The PDK used here is IHP SG13G2 with a modified .lib file: the timing, capacitance and power values were changed, while the .lef, .gds and wire RC files are unchanged. All results below are for the modified .lib, and differ from what the original PDK gives.

`src/rtl/mrd_pkg.sv`:
```
// Shared definitions for the memory line-read responder.
// Holds the FSM state encoding, requester identifiers, line geometry and a helper that
// forms the byte address of one beat within a line.
package mrd_pkg;

  localparam int unsigned MRD_BEATS  = 4;
  localparam int unsigned MRD_BEAT_W = 32;
  localparam int unsigned MRD_LINE_W = 128;

  typedef enum logic [2:0] {
    MRD_IDLE  = 3'd0,
    MRD_ISSUE = 3'd1,
    MRD_DRAIN = 3'd2,
    MRD_RESP  = 3'd3,
    MRD_FIN   = 3'd4
  } mrd_state_e;

  // Requester identity, used for both the current grant and the round-robin history.
  typedef enum logic {
    MRD_REQ_IC = 1'b0,
    MRD_REQ_DC = 1'b1
  } mrd_req_e;

  // Byte address of beat 'beat' of the line whose upper address bits are 'line_addr'.
  function automatic logic [31:0] mrd_beat_addr(input logic [27:0] line_addr,
                                                input logic [1:0]  beat);
    return {line_addr, beat, 2'b00};
  endfunction

endpackage

```
`src/rtl/mrd_line_asm.sv`:
```
// Line assembly for the memory line-read responder.
// Tracks issued beats through an MLAT-deep valid shift register and writes each returning
// beat into the next 32-bit lane of the line register.
//
// Ports:
//   clk          in   system clock, rising edge
//   rst_n        in   asynchronous active-low reset
//   beat_issue   in   a memory read beat is issued this cycle
//   mem_rdata    in   memory read data, valid MLAT cycles after the issue
//   rdat_m_data  out  assembled 128-bit line (lane k = beat k)
//   last_beat    out  beat 3 of the line is being captured this cycle
module mrd_line_asm
  import mrd_pkg::*;
#(
  parameter int unsigned MLAT = 2
) (
  input  logic                  clk,
  input  logic                  rst_n,
  input  logic                  beat_issue,
  input  logic [MRD_BEAT_W-1:0] mem_rdata,
  output logic [MRD_LINE_W-1:0] rdat_m_data,
  output logic                  last_beat
);

  logic [MLAT-1:0] vld_q, vld_d;
  logic [1:0]      cap_cnt_q, cap_cnt_d;
  logic [MRD_BEATS-1:0][MRD_BEAT_W-1:0] line_q, line_d;
  logic            beat_due;

  // The oldest tap of the shift register marks the cycle in which mem_rdata carries a
  // tracked beat; any other cycle's read data is ignored.
  assign beat_due  = vld_q[MLAT-1];
  assign last_beat = beat_due && (cap_cnt_q == 2'd3);

  always_comb begin
    vld_d    = vld_q;
    vld_d[0] = beat_issue;
    for (int i = 1; i < int'(MLAT); i++) begin
      vld_d[i] = vld_q[i-1];
    end
  end

  // Beats return in issue order, so a wrapping counter names the lane. Lanes are never
  // cleared between transfers; beat 0 of the next line simply overwrites lane 0.
  always_comb begin
    line_d    = line_q;
    cap_cnt_d = cap_cnt_q;
    if (beat_due) begin
      line_d[cap_cnt_q] = mem_rdata;
      cap_cnt_d         = cap_cnt_q + 2'd1;
    end
  end

  always_ff @(posedge clk or negedge rst_n) begin
    if (!rst_n) begin
      vld_q     <= '0;
      cap_cnt_q <= 2'd0;
      line_q    <= '0;
    end else begin
      vld_q     <= vld_d;
      cap_cnt_q <= cap_cnt_d;
      line_q    <= line_d;
    end
  end

  assign rdat_m_data = line_q;

endmodule

```
`src/rtl/mem_rd_responder.sv`:
```
// Responder for instruction- and data-cache line fills.
// Latches one pending start per requester, arbitrates round-robin, issues four sequential
// 32-bit reads on a fixed-latency memory port, and returns the assembled line with a
// one-cycle valid pulse followed by a one-cycle finish pulse to the granted requester.
//
// Ports:
//   clk, rst_n                        clock and asynchronous active-low reset
//   icr_start_rq / ic_rin_addr        IC start pulse and line byte address
//   dcr_start_rq / dc_rin_addr        DC start pulse and line byte address
//   rdat_m_data                       assembled line, shared by both requesters
//   ic_rdat_m_valid / dc_rdat_m_valid line-valid pulse per requester
//   ic_finish_mrd / dc_finish_mrd     transfer-finished pulse per requester
//   mem_ren / mem_radr / mem_rdata    fixed-latency memory read port
module mem_rd_responder
  import mrd_pkg::*;
#(
  parameter int unsigned MLAT = 2
) (
  input  logic                  clk,
  input  logic                  rst_n,
  input  logic                  icr_start_rq,
  input  logic [31:0]           ic_rin_addr,
  input  logic                  dcr_start_rq,
  input  logic [31:0]           dc_rin_addr,
  output logic [MRD_LINE_W-1:0] rdat_m_data,
  output logic                  ic_rdat_m_valid,
  output logic                  dc_rdat_m_valid,
  output logic                  ic_finish_mrd,
  output logic                  dc_finish_mrd,
  output logic                  mem_ren,
  output logic [31:0]           mem_radr,
  input  logic [MRD_BEAT_W-1:0] mem_rdata
);

  // Byte-within-line bits are never used.
  logic unused_addr_bits;
  assign unused_addr_bits = ^{ic_rin_addr[3:0], dc_rin_addr[3:0]};

  mrd_state_e  state_q, state_d;
  mrd_req_e    gnt_q, gnt_d;
  mrd_req_e    last_gnt_q, last_gnt_d;
  mrd_req_e    pick;
  logic [27:0] xfer_addr_q, xfer_addr_d;
  logic [1:0]  iss_cnt_q, iss_cnt_d;

  logic        ic_pend_q, ic_pend_d;
  logic        dc_pend_q, dc_pend_d;
  logic [27:0] ic_addr_q, ic_addr_d;
  logic [27:0] dc_addr_q, dc_addr_d;
  logic        grant_ic, grant_dc;
  logic        last_beat;

  // Request latches. A start arriving in the same cycle as that requester's grant is kept
  // as a fresh request; otherwise a start while pending is dropped and the first address
  // is kept.
  always_comb begin
    ic_pend_d = ic_pend_q;
    ic_addr_d = ic_addr_q;
    if (grant_ic) begin
      ic_pend_d = 1'b0;
    end
    if (icr_start_rq && (!ic_pend_q || grant_ic)) begin
      ic_pend_d = 1'b1;
      ic_addr_d = ic_rin_addr[31:4];
    end
  end

  always_comb begin
    dc_pend_d = dc_pend_q;
    dc_addr_d = dc_addr_q;
    if (grant_dc) begin
      dc_pend_d = 1'b0;
    end
    if (dcr_start_rq && (!dc_pend_q || grant_dc)) begin
      dc_pend_d = 1'b1;
      dc_addr_d = dc_rin_addr[31:4];
    end
  end

  // Round-robin on a tie: the requester not granted last wins.
  always_comb begin
    if (ic_pend_q && dc_pend_q) begin
      pick = (last_gnt_q == MRD_REQ_IC) ? MRD_REQ_DC : MRD_REQ_IC;
    end else if (dc_pend_q) begin
      pick = MRD_REQ_DC;
    end else begin
      pick = MRD_REQ_IC;
    end
  end

  // Transfer FSM: next state and all outputs decoded from registered state.
  always_comb begin
    state_d         = state_q;
    gnt_d           = gnt_q;
    last_gnt_d      = last_gnt_q;
    xfer_addr_d     = xfer_addr_q;
    iss_cnt_d       = iss_cnt_q;
    grant_ic        = 1'b0;
    grant_dc        = 1'b0;
    mem_ren         = 1'b0;
    mem_radr        = 32'd0;
    ic_rdat_m_valid = 1'b0;
    dc_rdat_m_valid = 1'b0;
    ic_finish_mrd   = 1'b0;
    dc_finish_mrd   = 1'b0;

    unique case (state_q)
      MRD_IDLE: begin
        if (ic_pend_q || dc_pend_q) begin
          gnt_d       = pick;
          last_gnt_d  = pick;
          grant_ic    = (pick == MRD_REQ_IC);
          grant_dc    = (pick == MRD_REQ_DC);
          xfer_addr_d = (pick == MRD_REQ_DC) ? dc_addr_q : ic_addr_q;
          iss_cnt_d   = 2'd0;
          state_d     = MRD_ISSUE;
        end
      end
      MRD_ISSUE: begin
        mem_ren   = 1'b1;
        mem_radr  = mrd_beat_addr(xfer_addr_q, iss_cnt_q);
        iss_cnt_d = iss_cnt_q + 2'd1;
        if (iss_cnt_q == 2'd3) begin
          state_d = MRD_DRAIN;
        end
      end
      MRD_DRAIN: begin
        // Beat 3 lands in the line register at the end of this cycle.
        if (last_beat) begin
          state_d = MRD_RESP;
        end
      end
      MRD_RESP: begin
        ic_rdat_m_valid = (gnt_q == MRD_REQ_IC);
        dc_rdat_m_valid = (gnt_q == MRD_REQ_DC);
        state_d         = MRD_FIN;
      end
      MRD_FIN: begin
        ic_finish_mrd = (gnt_q == MRD_REQ_IC);
        dc_finish_mrd = (gnt_q == MRD_REQ_DC);
        state_d       = MRD_IDLE;
      end
      default: begin
        state_d = MRD_IDLE;
      end
    endcase
  end

  always_ff @(posedge clk or negedge rst_n) begin
    if (!rst_n) begin
      state_q     <= MRD_IDLE;
      gnt_q       <= MRD_REQ_IC;
      last_gnt_q  <= MRD_REQ_IC;
      xfer_addr_q <= '0;
      iss_cnt_q   <= 2'd0;
      ic_pend_q   <= 1'b0;
      dc_pend_q   <= 1'b0;
      ic_addr_q   <= '0;
      dc_addr_q   <= '0;
    end else begin
      state_q     <= state_d;
      gnt_q       <= gnt_d;
      last_gnt_q  <= last_gnt_d;
      xfer_addr_q <= xfer_addr_d;
      iss_cnt_q   <= iss_cnt_d;
      ic_pend_q   <= ic_pend_d;
      dc_pend_q   <= dc_pend_d;
      ic_addr_q   <= ic_addr_d;
      dc_addr_q   <= dc_addr_d;
    end
  end

  mrd_line_asm #(
    .MLAT (MLAT)
  ) u_line_asm (
    .clk         (clk),
    .rst_n       (rst_n),
    .beat_issue  (mem_ren),
    .mem_rdata   (mem_rdata),
    .rdat_m_data (rdat_m_data),
    .last_beat   (last_beat)
  );

endmodule
```
`config.mk`:
```
export PLATFORM = ihp-sg13g2
export DESIGN_NAME = mem_rd_responder
export DESIGN_NICKNAME = d
export VERILOG_FILES = /design/src/rtl/mrd_pkg.sv /design/src/rtl/mrd_line_asm.sv /design/src/rtl/mem_rd_responder.sv
export SDC_FILE = /design/constraint.sdc
export NUM_CORES = 1
export LEC_CHECK = 0
export CELL_PAD_IN_SITES_DETAIL_PLACEMENT = 1
export CELL_PAD_IN_SITES_GLOBAL_PLACEMENT = 1
export CORE_MARGIN = 20
export CORE_UTILIZATION = 40
export CTS_BUF_LIST = sg13g2_buf_8 sg13g2_buf_16
export DETAILED_ROUTE_END_ITERATION = 16
export DONT_BUFFER_PORTS = 1
export LIB_FILES = /design/modified/sg13g2_stdcell_typ_1p20V_25C.lib
export PLACE_DENSITY = 0.64
export RECOVER_POWER = 100
export SLEW_MARGIN = 40
export SYNTH_ARGS = -nofsm -noshare
export SYNTH_HDL_FRONTEND = slang
export SYNTH_SLANG_ARGS = --single-unit
```
`constraint.sdc`:
```
create_clock -name clk -period 1.17 [get_ports clk]
set_input_delay 0.117 -clock clk [delete_from_list [all_inputs] [get_ports clk]]
set_output_delay 0.117 -clock clk [all_outputs]
set_load 0.02 [all_outputs]
```
`ihp-sg13g2_excerpts/config.mk`:
```
# Excerpt of ihp-sg13g2/config.mk
# A value set with ?= is a default, which the design's own settings replace.
export DONT_USE_CELLS += \
sg13g2_lgcp_1 \
sg13g2_sighold \
sg13g2_slgcp_1 \
sg13g2_dfrbp_2
export IO_PLACER_V ?= Metal2
export IO_PLACER_H ?= Metal3
export CORE_MARGIN ?= 17.5
export PLACE_DENSITY ?= 0.65
export MIN_ROUTING_LAYER    ?= Metal2
export MAX_ROUTING_LAYER    ?= Metal5
```
`ihp-sg13g2_excerpts/tech.lef`:
```
# Excerpt of ihp-sg13g2/lef/sg13g2_tech.lef
LAYER Metal2
  TYPE ROUTING ;
  DIRECTION VERTICAL ;
  PITCH 0.48 ;
  WIDTH 0.20 ;
END Metal2
LAYER Metal3
  TYPE ROUTING ;
  DIRECTION HORIZONTAL ;
  PITCH 0.42 ;
  WIDTH 0.20 ;
END Metal3
LAYER Metal4
  TYPE ROUTING ;
  DIRECTION VERTICAL ;
  PITCH 0.48 ;
  WIDTH 0.20 ;
END Metal4
LAYER Metal5
  TYPE ROUTING ;
  DIRECTION HORIZONTAL ;
  PITCH 0.42 ;
  WIDTH 0.20 ;
END Metal5
# Excerpt of ihp-sg13g2/lef/sg13g2_stdcell.lef
SITE CoreSite
  CLASS CORE ;
  SIZE 0.48 BY 3.78 ;
END CoreSite
```
`ihp-sg13g2_excerpts/setRC.tcl`:
```
# Excerpt of ihp-sg13g2/setRC.tcl
# Resistance in kohm and capacitance in pF, per um of wire. Final timing uses extracted values instead.
set_layer_rc -layer Metal2 -resistance 2.53519E-03 -capacitance 1.69121E-04
set_layer_rc -layer Metal3 -resistance 1.54329E-03 -capacitance 1.82832E-04
set_layer_rc -layer Metal4 -resistance 6.31424E-04 -capacitance 1.66454E-04
set_layer_rc -layer Metal5 -resistance 6.84051E-04 -capacitance 8.57431E-05
set_wire_rc -signal -resistance 2.07259E-03 -capacitance 1.73072E-04
set_wire_rc -clock -resistance 2.48603E-03 -capacitance 1.44812E-04
```
`ihp-sg13g2_excerpts/modified/cells.lib`:
```
/* Modified .lib (not the original IHP SG13G2 values) */
/* Excerpt of the modified library that the flow read. It holds, for a selection of cell families,
   the type with the most instances after synthesis. It also covers part of the worst setup path
   after layout. Some of that path's arcs have their delay table, with only the index points near
   the path's slews and loads. The other tables are samples, cut to their first index points. Other
   cells, attributes and tables are omitted. */
/* /design/modified/sg13g2_stdcell_typ_1p20V_25C.lib (modified) */
library (sg13g2_stdcell_typ_1p20V_25C) {
  delay_model : table_lookup;
  capacitive_load_unit (1,pf);
  leakage_power_unit : "1pW";
  time_unit : "1ns";
  voltage_unit : "1V";
  nom_voltage : 1.2;
  power_lut_template (POWER_7x7ds1) {
    variable_1 : input_transition_time;
    variable_2 : total_output_net_capacitance;
  }
  lu_table_template (TIMING_DELAY_7x7ds1) {
    variable_1 : input_net_transition;
    variable_2 : total_output_net_capacitance;
  }
  power_lut_template (passive_POWER_7x1ds1) {
    variable_1 : input_transition_time;
  }
  cell (sg13g2_a21oi_1) {
    area : 9.072;
    cell_leakage_power : 185.453;
    pin (Y) {
      direction : "output";
      function : "!((A1*A2)+B1)";
      timing () {
        related_pin : "A1";
        timing_sense : negative_unate;
        timing_type : combinational;
        cell_rise (TIMING_DELAY_7x7ds1) {
          index_1 ("0.0186, 0.0966");
          index_2 ("0.001, 0.0234");
          values ( \
            "0.059576, 0.226953", \
            "0.0922627, 0.268176" \
          );
        }
      }
    }
    pin (A1) {
      direction : "input";
      capacitance : 0.00301392;
    }
    pin (A2) {
      direction : "input";
      capacitance : 0.00304949;
    }
    pin (B1) {
      direction : "input";
      capacitance : 0.00287829;
    }
  }
  cell (sg13g2_and2_1) {
    area : 9.072;
    cell_leakage_power : 266.963;
    pin (X) {
      direction : "output";
      function : "(A*B)";
      internal_power () {
        related_pin : "B";
        rise_power (POWER_7x7ds1) {
          index_1 ("0.0186, 0.0966, 0.174");
          index_2 ("0.001, 0.0234");
          values ( \
            "0.0100918, 0.0106115", \
            "0.00977339, 0.0102387", \
            "0.00971539, 0.0101032" \
          );
        }
      }
    }
    pin (A) {
      direction : "input";
      capacitance : 0.00300022;
    }
    pin (B) {
      direction : "input";
      capacitance : 0.00299262;
    }
  }
  cell (sg13g2_and2_2) {
    area : 10.8864;
    pin (X) {
      direction : "output";
      function : "(A*B)";
      timing () {
        related_pin : "A";
        timing_sense : positive_unate;
        timing_type : combinational;
        cell_rise (TIMING_DELAY_7x7ds1) {
          index_1 ("0.0186, 0.0966");
          index_2 ("0.001, 0.0468");
          values ( \
            "0.104242, 0.203082", \
            "0.150421, 0.25033" \
          );
        }
      }
    }
    pin (A) {
      direction : "input";
      capacitance : 0.0029956;
    }
    pin (B) {
      direction : "input";
      capacitance : 0.0030128;
    }
  }
  cell (sg13g2_buf_2) {
    area : 9.072;
    cell_leakage_power : 337.674;
    pin (X) {
      direction : "output";
      function : "A";
    }
    pin (A) {
      direction : "input";
      capacitance : 0.00298596;
    }
  }
  cell (sg13g2_buf_8) {
    area : 23.5872;
    pin (X) {
      direction : "output";
      function : "A";
      timing () {
        related_pin : "A";
        timing_sense : positive_unate;
        timing_type : combinational;
        cell_rise (TIMING_DELAY_7x7ds1) {
          index_1 ("0.0186, 0.0966, 0.174");
          index_2 ("0.001, 0.1872");
          values ( \
            "0.0480485, 0.110691", \
            "0.0805635, 0.144218", \
            "0.101717, 0.16706" \
          );
        }
      }
    }
    pin (A) {
      direction : "input";
      capacitance : 0.00976499;
    }
  }
  cell (sg13g2_dfrbpq_1) {
    area : 48.9888;
    cell_leakage_power : 770.879;
    pin (Q) {
      direction : "output";
      function : "IQ";
    }
    pin (CLK) {
      direction : "input";
      capacitance : 0.0026312;
      internal_power () {
        rise_power (passive_POWER_7x1ds1) {
          index_1 ("0.0186, 0.0966");
          values ( \
            "0.0106049, 0.0102341" \
          );
        }
      }
    }
    pin (D) {
      direction : "input";
      capacitance : 0.00134864;
    }
    pin (RESET_B) {
      direction : "input";
      capacitance : 0.00483233;
    }
    ff (IQ,IQN) {
      clear : "RESET_B'";
      clocked_on : "CLK";
      next_state : "D";
    }
  }
  cell (sg13g2_dfrbpq_2) {
    area : 50.8032;
    pin (Q) {
      direction : "output";
      function : "IQ";
      timing () {
        related_pin : "CLK";
        timing_sense : non_unate;
        timing_type : rising_edge;
        cell_rise (TIMING_DELAY_7x7ds1) {
          index_1 ("0.0186, 0.0966");
          index_2 ("0.001, 0.0468, 0.078");
          values ( \
            "0.115561, 0.165079, 0.195135", \
            "0.141469, 0.190982, 0.221015" \
          );
        }
      }
    }
    pin (CLK) {
      direction : "input";
      capacitance : 0.00264011;
    }
    pin (D) {
      direction : "input";
      capacitance : 0.00135212;
    }
    pin (RESET_B) {
      direction : "input";
      capacitance : 0.00487418;
    }
    ff (IQ,IQN) {
      clear : "RESET_B'";
      clocked_on : "CLK";
      next_state : "D";
    }
  }
  cell (sg13g2_inv_1) {
    area : 5.4432;
    cell_leakage_power : 86.3144;
    pin (Y) {
      direction : "output";
      function : "!(A)";
      timing () {
        related_pin : "A";
        timing_sense : negative_unate;
        timing_type : combinational;
        cell_rise (TIMING_DELAY_7x7ds1) {
          index_1 ("0.0186, 0.0966");
          index_2 ("0.001, 0.0234");
          values ( \
            "0.0228268, 0.0942356", \
            "0.0442151, 0.141391" \
          );
        }
      }
    }
    pin (A) {
      direction : "input";
      capacitance : 0.00338359;
    }
  }
  cell (sg13g2_mux2_1) {
    area : 18.144;
    cell_leakage_power : 593.677;
    pin (X) {
      direction : "output";
      function : "(!S*A0)+(S*A1)";
      timing () {
        related_pin : "A0";
        timing_sense : positive_unate;
        timing_type : combinational;
        cell_rise (TIMING_DELAY_7x7ds1) {
          index_1 ("0.0186, 0.0966");
          index_2 ("0.001, 0.0234, 0.039");
          values ( \
            "0.06221, 0.117818, 0.152772", \
            "0.0901744, 0.146045, 0.181074" \
          );
        }
      }
      internal_power () {
        related_pin : "S";
        rise_power (POWER_7x7ds1) {
          index_1 ("0.0186, 0.0966, 0.174");
          index_2 ("0.001, 0.0234, 0.039");
          values ( \
            "0.0115275, 0.0120109, 0.0120458", \
            "0.0114115, 0.0118703, 0.0119445", \
            "0.0113719, 0.0117408, 0.011819" \
          );
        }
      }
    }
    pin (A0) {
      direction : "input";
      capacitance : 0.00322544;
    }
    pin (A1) {
      direction : "input";
      capacitance : 0.00334615;
    }
    pin (S) {
      direction : "input";
      capacitance : 0.00585836;
    }
  }
  cell (sg13g2_nand2b_1) {
    area : 9.072;
    cell_leakage_power : 300.966;
    pin (Y) {
      direction : "output";
      function : "!(!A_N*B)";
      timing () {
        related_pin : "A_N";
        timing_sense : positive_unate;
        timing_type : combinational;
        cell_rise (TIMING_DELAY_7x7ds1) {
          index_1 ("0.0186, 0.0966");
          index_2 ("0.001, 0.0234");
          values ( \
            "0.051569, 0.116387", \
            "0.0845867, 0.14997" \
          );
        }
      }
    }
    pin (A_N) {
      direction : "input";
      capacitance : 0.00204038;
    }
    pin (B) {
      direction : "input";
      capacitance : 0.00275309;
    }
  }
  cell (sg13g2_nor2_1) {
    area : 7.2576;
    cell_leakage_power : 135.995;
    pin (Y) {
      direction : "output";
      function : "!(A+B)";
    }
    pin (A) {
      direction : "input";
      capacitance : 0.00380085;
    }
    pin (B) {
      direction : "input";
      capacitance : 0.00364882;
    }
  }
  cell (sg13g2_nor2b_2) {
    area : 12.7008;
    pin (Y) {
      direction : "output";
      function : "!(A+!B_N)";
      timing () {
        related_pin : "B_N";
        timing_sense : positive_unate;
        timing_type : combinational;
        cell_rise (TIMING_DELAY_7x7ds1) {
          index_1 ("0.0186, 0.0966, 0.174");
          index_2 ("0.001, 0.0468, 0.078");
          values ( \
            "0.0683449, 0.186164, 0.264289", \
            "0.101428, 0.21935, 0.297723", \
            "0.123392, 0.242004, 0.320346" \
          );
        }
      }
    }
    pin (A) {
      direction : "input";
      capacitance : 0.00708956;
    }
    pin (B_N) {
      direction : "input";
      capacitance : 0.00335059;
    }
  }
  cell (sg13g2_o21ai_1) {
    area : 9.072;
    cell_leakage_power : 203.89;
    pin (Y) {
      direction : "output";
      function : "!((A1+A2)*B1)";
      timing () {
        related_pin : "A1";
        timing_sense : negative_unate;
        timing_type : combinational;
        cell_rise (TIMING_DELAY_7x7ds1) {
          index_1 ("0.0186, 0.0966, 0.174");
          index_2 ("0.001, 0.0234, 0.039");
          values ( \
            "0.078873, 0.26388, 0.390561", \
            "0.112511, 0.302118, 0.429133", \
            "0.134383, 0.334843, 0.462323" \
          );
        }
      }
    }
    pin (A1) {
      direction : "input";
      capacitance : 0.00451788;
    }
    pin (A2) {
      direction : "input";
      capacitance : 0.0044764;
    }
    pin (B1) {
      direction : "input";
      capacitance : 0.0043009;
    }
  }
  cell (sg13g2_or3_2) {
    area : 14.5152;
    cell_leakage_power : 369.735;
    pin (X) {
      direction : "output";
      function : "(A+B+C)";
      timing () {
        related_pin : "A";
        timing_sense : positive_unate;
        timing_type : combinational;
        cell_rise (TIMING_DELAY_7x7ds1) {
          index_1 ("0.0186, 0.0966, 0.174");
          index_2 ("0.001, 0.0468");
          values ( \
            "0.049894, 0.0992444", \
            "0.0792242, 0.129048", \
            "0.100238, 0.151421" \
          );
        }
      }
    }
    pin (A) {
      direction : "input";
      capacitance : 0.0028184;
    }
    pin (B) {
      direction : "input";
      capacitance : 0.00274848;
    }
    pin (C) {
      direction : "input";
      capacitance : 0.00261241;
    }
  }
  cell (sg13g2_tielo) {
    area : 7.2576;
    cell_leakage_power : 126.109;
    pin (L_LO) {
      direction : "output";
      function : "0";
    }
  }
  cell (sg13g2_xnor2_1) {
    area : 14.5152;
    cell_leakage_power : 407.063;
    pin (Y) {
      direction : "output";
      function : "!(A^B)";
      timing () {
        related_pin : "A";
        timing_sense : non_unate;
        timing_type : combinational;
        cell_rise (TIMING_DELAY_7x7ds1) {
          index_1 ("0.0186, 0.0966, 0.174");
          index_2 ("0.001, 0.0234, 0.039");
          values ( \
            "0.0511323, 0.17523, 0.259766", \
            "0.0770215, 0.205468, 0.290346", \
            "0.0931044, 0.231585, 0.317196" \
          );
        }
      }
    }
    pin (A) {
      direction : "input";
      capacitance : 0.00652128;
    }
    pin (B) {
      direction : "input";
      capacitance : 0.00590244;
    }
  }
}
```
# results with the modified .lib
== Yosys cells after proc, flatten, opt, wreduce, memory -nomap -nowiden ==
Cells that the tools add are included.

* Eq/ne operators: 9
* Multiplexer cells: 27
* Add/subtract/negate cells: 2
* Order comparisons: 2
* Bitwise operators: 2
* Reduce and logical (&&, ||, !) cells: 17

{| class="wikitable"
|+ Operator list
! operator !! number
|-
| 128-bit bitwise mux || 1
|-
| 32-bit demux with 2-bit select || 1
|-
| 32-bit 2-to-1 mux || 2
|-
| 28-bit 2-to-1 mux || 1
|-
| 1-bit 2-to-1 mux || 16
|-
| 3-bit one-hot mux with 4 select lines || 1
|-
| 3-bit 2-to-1 mux || 3
|-
| 3-bit by 2-bit equality test with 1-bit output (second input constant) || 2
|-
| 2-bit inequality test (second input constant) || 3
|-
| 2-bit nonzero test || 3
|-
| 1-bit logical AND || 5
|-
| 2-bit by 1-bit adder with 2-bit output (second input constant) || 2
|-
| 2-bit equality test (second input constant) || 2
|-
| 2-bit one-hot mux with 2 select lines || 1
|-
| 2-bit AND reduction || 2
|-
| 3-bit by 1-bit equality test with 1-bit output (second input constant) || 1
|-
| 3-bit equality test (second input constant) || 1
|-
| 3-bit zero test || 1
|-
| 1-bit logical OR || 3
|-
| 2-bit by 3-bit less-than comparator with 1-bit output (second input constant) || 1
|-
| 3-bit AND reduction || 1
|-
| 2-bit by 1-bit greater-or-equal comparator with 1-bit output (second input constant) || 1
|-
| 1-bit zero test || 2
|-
| 2-bit 2-to-1 mux || 1
|-
| 1-bit inverter || 2
|}

* Register bits: 224
* Word-level logic and storage cells: 73

== Longest topological paths before layout ==
* Word-level depth: 8
* Mapped depth: 7

== Cells and area by module ==
From an unflattened synthesis, not the netlist that was laid out.

* Cell total of the unflattened synthesis: 594
* Area total of the unflattened synthesis: 16699.7 um2

{| class="wikitable"
|+ Modules (own cells, without submodules)
! module !! times used !! area each (um2) !! cells each
|-
| mrd_line_asm || 1 || 9110.1 || 283
|-
| mem_rd_responder || 1 || 7589.6 || 311
|}

== Worst setup path after synthesis ==
OpenSTA, ideal clock, no wires.

* Path kind: register to register
* Start: register last_gnt_q
* End: register xfer_addr_q[10]
* Stages on the path, launching flop included: 8
* Setup time: 82 ps
* Arrival time: 832 ps
* Slack: 255 ps
* Buffers on the path: 3
* Path through: dfrbpq_1 > buf_8 > and2_2 > nand2b_1 > buf_4 > buf_4 > mux2_1 > mux2_1

* Longest elaborated chain between the ends: 3

{| class="wikitable"
|+ RTL lines
! item !! line !! RTL
|-
| from (decl) || mem_rd_responder.sv:41 || <nowiki>mrd_req_e last_gnt_q, last_gnt_d;</nowiki>
|-
| from (signal assigned) || mem_rd_responder.sv:163 || <nowiki>last_gnt_q <= last_gnt_d;</nowiki>
|-
| 1-bit 2-to-1 mux || mem_rd_responder.sv:83 || <nowiki>pick = (last_gnt_q == MRD_REQ_IC) ? MRD_REQ_DC : MRD_REQ_IC;</nowiki>
|-
| 1-bit 2-to-1 mux || mem_rd_responder.sv:82 || <nowiki>if (ic_pend_q && dc_pend_q) begin</nowiki>
|-
| 28-bit 2-to-1 mux || mem_rd_responder.sv:114 || <nowiki>xfer_addr_d = (pick == MRD_REQ_DC) ? dc_addr_q : ic_addr_q;</nowiki>
|-
| to (signal assigned) || mem_rd_responder.sv:164 || <nowiki>xfer_addr_q <= xfer_addr_d;</nowiki>
|-
| to (decl) || mem_rd_responder.sv:43 || <nowiki>logic [27:0] xfer_addr_q, xfer_addr_d;</nowiki>
|}

No other way between the ends.
A chain may end at the register's enable or synchronous reset.

== Worst setup path in the final report ==
* Start: register state_q[0]
* End: output port mem_radr[5]

* Longest elaborated chain between the ends: 2

{| class="wikitable"
|+ RTL lines
! item !! line !! RTL
|-
| from (decl) || mem_rd_responder.sv:39 || <nowiki>mrd_state_e state_q, state_d;</nowiki>
|-
| from (signal assigned) || mem_rd_responder.sv:161 || <nowiki>state_q <= state_d;</nowiki>
|-
| 3-bit by 1-bit equality test with 1-bit output || mem_rd_responder.sv:107 || <nowiki>unique case (state_q)</nowiki>
|-
| 32-bit 2-to-1 mux || mem_rd_responder.sv:107 ||
|-
| to (decl) || mem_rd_responder.sv:31 || <nowiki>output logic [31:0] mem_radr,</nowiki>
|}

No other way between the ends.

== Use of the excerpt's cells after synthesis ==
{| class="wikitable"
|+ Cells by type
! library cell !! number !! total area (um2)
|-
| mux2_1 || 234 || 4245.7
|-
| dfrbpq_1 || 224 || 10973.5
|-
| and2_1 || 32 || 290.3
|-
| buf_2 || 14 || 127.0
|-
| nor2_1 || 8 || 58.1
|-
| buf_8 || 5 || 117.9
|-
| a21oi_1 || 5 || 45.4
|-
| nand2b_1 || 3 || 27.2
|-
| o21ai_1 || 2 || 18.1
|-
| inv_1 || 2 || 10.9
|-
| or3_2 || 1 || 14.5
|-
| xnor2_1 || 1 || 14.5
|-
| and2_2 || 1 || 10.9
|-
| tielo || 1 || 7.3
|-
| other types (14) || 45 || 743.9
|-
| total || 578 || 16705.1
|}

== Slew, load and delay along the final worst setup path ==
Loads are pin plus wire capacitance. Wire resistance can move a delay away from a plain table lookup.

* Path kind: register to output
* Launch clock arrival: 0.2601 ns

{| class="wikitable"
|+ Arcs
! library cell !! arc !! edge in and out !! wire delay to the input (ns) !! input slew (ns) !! fanout !! load (pF) !! arc delay (ns) !! output arrival (ns)
|-
| dfrbpq_2 || CLK->Q || rise->rise || 0.0000 || 0.0220 || 4 || 0.0176 || 0.1345 || 0.3946
|-
| nor2b_2 || B_N->Y || rise->rise || 0.0002 || 0.0333 || 2 || 0.0096 || 0.0967 || 0.4915
|-
| nor2b_2 || B_N->Y || rise->rise || 0.0001 || 0.0559 || 3 || 0.0309 || 0.1607 || 0.6522
|-
| buf_8 || A->X || rise->rise || 0.0006 || 0.1310 || 8 || 0.0824 || 0.1165 || 0.7694
|-
| buf_8 || A->X || rise->rise || 0.0025 || 0.0485 || 5 || 0.0217 || 0.0675 || 0.8394
|-
| and2_2 || A->X || rise->rise || 0.0001 || 0.0217 || 1 || 0.0338 || 0.1762 || 1.0156
|}

* Arrival time: 1.0167 ns
* Required time: 1.0530 ns
* Slack: 0.0363 ns

# results with the modified .lib
==> impl_summary.txt <==
----------------------------------------------------
[Outcome]
  Run status ... finished, violations left
  Failing checks ... negative hold slack

[STA]
  Setup violations, final ... 0
  Minimum clock period after layout ... 1.13 ns
  Max-fanout violation count ... 0
  Fin. Hold Viols ... 30
  Slew at the pin with the worst max-slew slack ... 0.366 ns
  Setup Skew ... 0.0105 ns
  Maximum clock rate ... 882 MHz
  Setup total negative slack ... 0 ns
  Minimum hold slack ... -0.0433 ns
  Worst slew margin ... 85.4%
  Setup repair after global routing missed its margin ... yes
  Final Worst Setup Slack ... 0.0363 ns
  Fin. max-slew vios ... 0
  Final cycle utilization of the critical path ... 96.9%

[Detailed routing]
  Routed Wire Length ... 34.5 mm
  Vias per cell ... 6.86
  DR DRC count ... 0
  Average routed wire per standard cell ... 47.3 um
  Via count ... 5,002
  First-pass DRT Iterations ... 4
  Antenna-violating nets left ... 0
  Violation count after the first detailed-route iteration ... 201

[Setup path]
  Cell at the slowest stage of the critical path ... sg13g2_and2_2
  Worst Reg-to-Reg Cells ... 5
  Type of the worst setup path ... flip-flop to output pin
  Worst path buffer plus inverter count ... 2
  Cell-by-cell trace of the critical path ... nor2b_2 -> nor2b_2 -> buf_8 -> buf_8 -> and2_2
  CP Max Fanout ... 8
  Nature of the critical path endpoint ... output pin
  Capturing instance or port of the critical path ... mem_radr[5]
  Worst reg-to-reg setup slack ... 0.11 ns
  Cell count along the critical path ... 5
  Launching point of the worst reg2reg path ... state_q[2]
  Crit path arrival time ... 1.02 ns
  Largest stage delay on the critical path ... 0.18 ns
  R2r endpoint ... ic_addr_q[27]
  CP Launch Point ... state_q[0]
  Largest delay share family, worst path ... simple AND/OR/NAND/NOR gates
  Crit path launch type ... flip-flop
  Required arrival time at the worst endpoint ... 1.05 ns

[Pwr]
  Leakage power summed over all cells ... 3070 nW
  Worst vdd rail ir drop ... 19.5 mV
  Power density normalized to cell area ... 1240 nW/um^2

[Final layout]
  Fraction of layout instances using a drive strength above 1 ... 14.7%
  Area growth from synthesis to layout ... 18.6%
  Total inserted antenna cells ... 0
  Filler Cell Count ... 2,272
  Net count reported at finish ... 831

[Synthesis]
  Multiplexer area fraction after synthesis ... 26.5%
  Synth Instances ... 578
  Warning count from the yosys run ... 1
  Syn Std Cell Area ... 16,700 um^2
  Area fraction in and, or, nand and nor cells after synthesis ... 3.35%
  Xor/xnor share of the synthesized area ... 0.174%
  Post-Syn Area per Cell ... 28.9 um^2
  Number of different library cells in the post-synthesis netlist ... 28
  Combinational family with the most area after synthesis ... multiplexers
  Flop and latch count out of synthesis ... 224
  Compound-Gate Fraction of Synth Area ... 0.445%
  Sequential fraction of the synthesis area ... 65.7%

[Clock tree]
  CTS Buf Count ... 33
  Clock sink total ... 224
  Clock insertion delay at the later pin of the skew report ... 0.26 ns
  Count of H-tree levels built during CTS ... 2
  Clock input transition at the sequential cells of the worst setup and hold paths ... 0.02 ns
  Clock Tree Root ... sg13g2_buf_8
  CTS tree ... done
  Buffers from clock root to sink, at most ... 3

[Place]
  Placer congestion estimate ... 0.547
  Setup slack after placement ... 0.107 ns
  Input/output buffers ... 0
  Half-perimeter wire length after detailed placement ... 24.5 mm

[GRT]
  Antenna violations before repair ... 0
  Vias in the first global route ... 5,618
  GRT overflow ... 0
  Pin count of the biggest net entering global routing ... 225
  Overall routing resource usage ... 7.43%
  First-pass GRT wire length ... 49.5 mm

[Floorplan]
  Well Taps ... 0
  Die width ... 244 um
  Top-level port count ... 265
  Std cell rows ... 53
  Effective utilization at floorplan ... 40.9%
  Die area ... 59,700 um^2
  Height of the chip ... 244 um
  Total core area ... 40,900 um^2

[Worst hold path]
  Min-delay worst type ... input pin to asynchronous set/reset pin

[Flow run]
  Count of max-cap constraint violations ... 0

----------------------------------------------------
==> metal layers <==
metal / GRT usage (%) / up-vias / wire length (um)
Metal5: 0 / - / 0
Metal2: 18.7 / 2455 / 19100
Metal1: - / 2517 / -
Metal3: 11.8 / 30 / 15200
Metal4: 0 / 0 / 167
==> power breakdown <==
part / switching [W] / total (W) / internal [W]
Clock: 0.00217 / 0.00602 / 0.00385
Combinational: 0.00225 / 0.00599 / 0.00374
Sequential: 0.000918 / 0.0127 / 0.0117
==> stage by stage <==
step	hold WS (ns)	area (um^2)	power, W	instances	utilization [%]
after global routing	0.0322	19800	0.0255	729	48.5
final	-0.0433	19800	0.0247	729	48.5
after detailed placement	0.129	16700	0.0179	602	40.9
after global placement	0.127	16700	0.0178	602	40.9
after CTS	0.00228	19700	0.0245	726	48.2
after floorplan	0.125	16700	0.0167	579	-
==> flip-flops by register name, indices dropped and copies added, names as in the netlist <==
signal                  count
dc_addr_q                  28
dc_pend_q                   1
ic_addr_q                  28
ic_pend_q                   1
iss_cnt_q                   2
last_gnt_q                  1
state_q                     3
u_line_asm.cap_cnt_q        2
u_line_asm.rdat_m_data    128
u_line_asm.vld_q            2
xfer_addr_q                28
==> how the worst min path moves through the flow <==
stage | startpoint | to | slack [ns] | cells after the start
5_1_grt | rst_n | dc_addr_q[9] | 0.03 | 0
4_1_cts | rst_n | ic_addr_q[11] | 0.002 | 0
6_report | rst_n | dc_addr_q[10] | -0.04 | 0
3_5_place_dp | u_line_asm.vld_q[0] | u_line_asm.vld_q[1] | 0.13 | 0
2_1_floorplan | u_line_asm.vld_q[0] | u_line_asm.vld_q[1] | 0.13 | 0
3_3_place_gp | u_line_asm.vld_q[0] | u_line_asm.vld_q[1] | 0.13 | 0
==> worst reg2reg max path: stages (launching register included) <==
cell and delay, ns:
sg13g2_dfrbpq_1 0.16, sg13g2_or3_2 0.14, sg13g2_o21ai_1 0.18, sg13g2_nand2_2 0.17
sg13g2_buf_1 0.18, sg13g2_mux2_1 0.14
==> timing repair <==
item,in CTS,in global routing
setup buffers,1,2
pin swaps,13,1
resized for setup,34,10
hold buffers,90,1
endpoints found under the setup margin,31,28
hold endpoints to repair,186,8
==> cells in the mapped netlist, drive strengths merged <==
cell / n / area (um^2)
mux2: 243 / 4430
dfrbpq: 224 / 11000
buf: 37 / 626
and2: 33 / 301
nor2: 8 / 58.1
a21oi: 5 / 45.4
nand2: 5 / 43.5
nor2b: 4 / 36.3
nand2b: 3 / 27.2
nor3: 3 / 34.5
inv: 2 / 10.9
nand3: 2 / 18.1
o21ai: 2 / 18.1
a22oi: 1 / 10.8
and3: 1 / 12.7
nand3b: 1 / 12.7
or3: 1 / 14.5
tielo: 1 / 7.26
xnor2: 1 / 14.5
xor2: 1 / 14.5
==> cell families after synthesis <==
group,Yosys count
buf+inv,39
flops,224
mux,243
other cells,1
compound gates,8
simple gates,61
xor+xnor,2
==> layout by cell type, fill, tap and decap left out, types with 2 or more instances in the layout <==
cell type and instances:
sg13g2_mux2_1 234, sg13g2_nand2_2 2, sg13g2_nor2b_1 2, sg13g2_nand2b_1 3
sg13g2_a21oi_1 5, sg13g2_dfrbpq_1 223, sg13g2_tielo 2, sg13g2_buf_16 29
sg13g2_o21ai_1 2, sg13g2_nand3_1 2, sg13g2_buf_8 20, sg13g2_and2_2 23
sg13g2_dlygate4sd3_1 91, sg13g2_buf_1 28, sg13g2_buf_4 5, sg13g2_nand2_1 3
sg13g2_nor2_1 8, sg13g2_and2_1 10, sg13g2_buf_2 14, sg13g2_mux2_2 9
sg13g2_inv_1 2, sg13g2_nor2b_2 2, sg13g2_nor3_1 2
==> cell type report <==
class / count / area (um^2) / area share [%]
Inverter: 2 / 10.9 / 0.0550
Tie cell: 2 / 14.5 / 0.0733
Clock buffer: 33 / 1390 / 7.01
Timing Repair Buffer: 154 / 2290 / 11.5
Multi-Input combinational cell: 314 / 5130 / 25.9
Sequential cell: 224 / 11000 / 55.4
No activity file was read; power rests on OpenSTA's default activity.
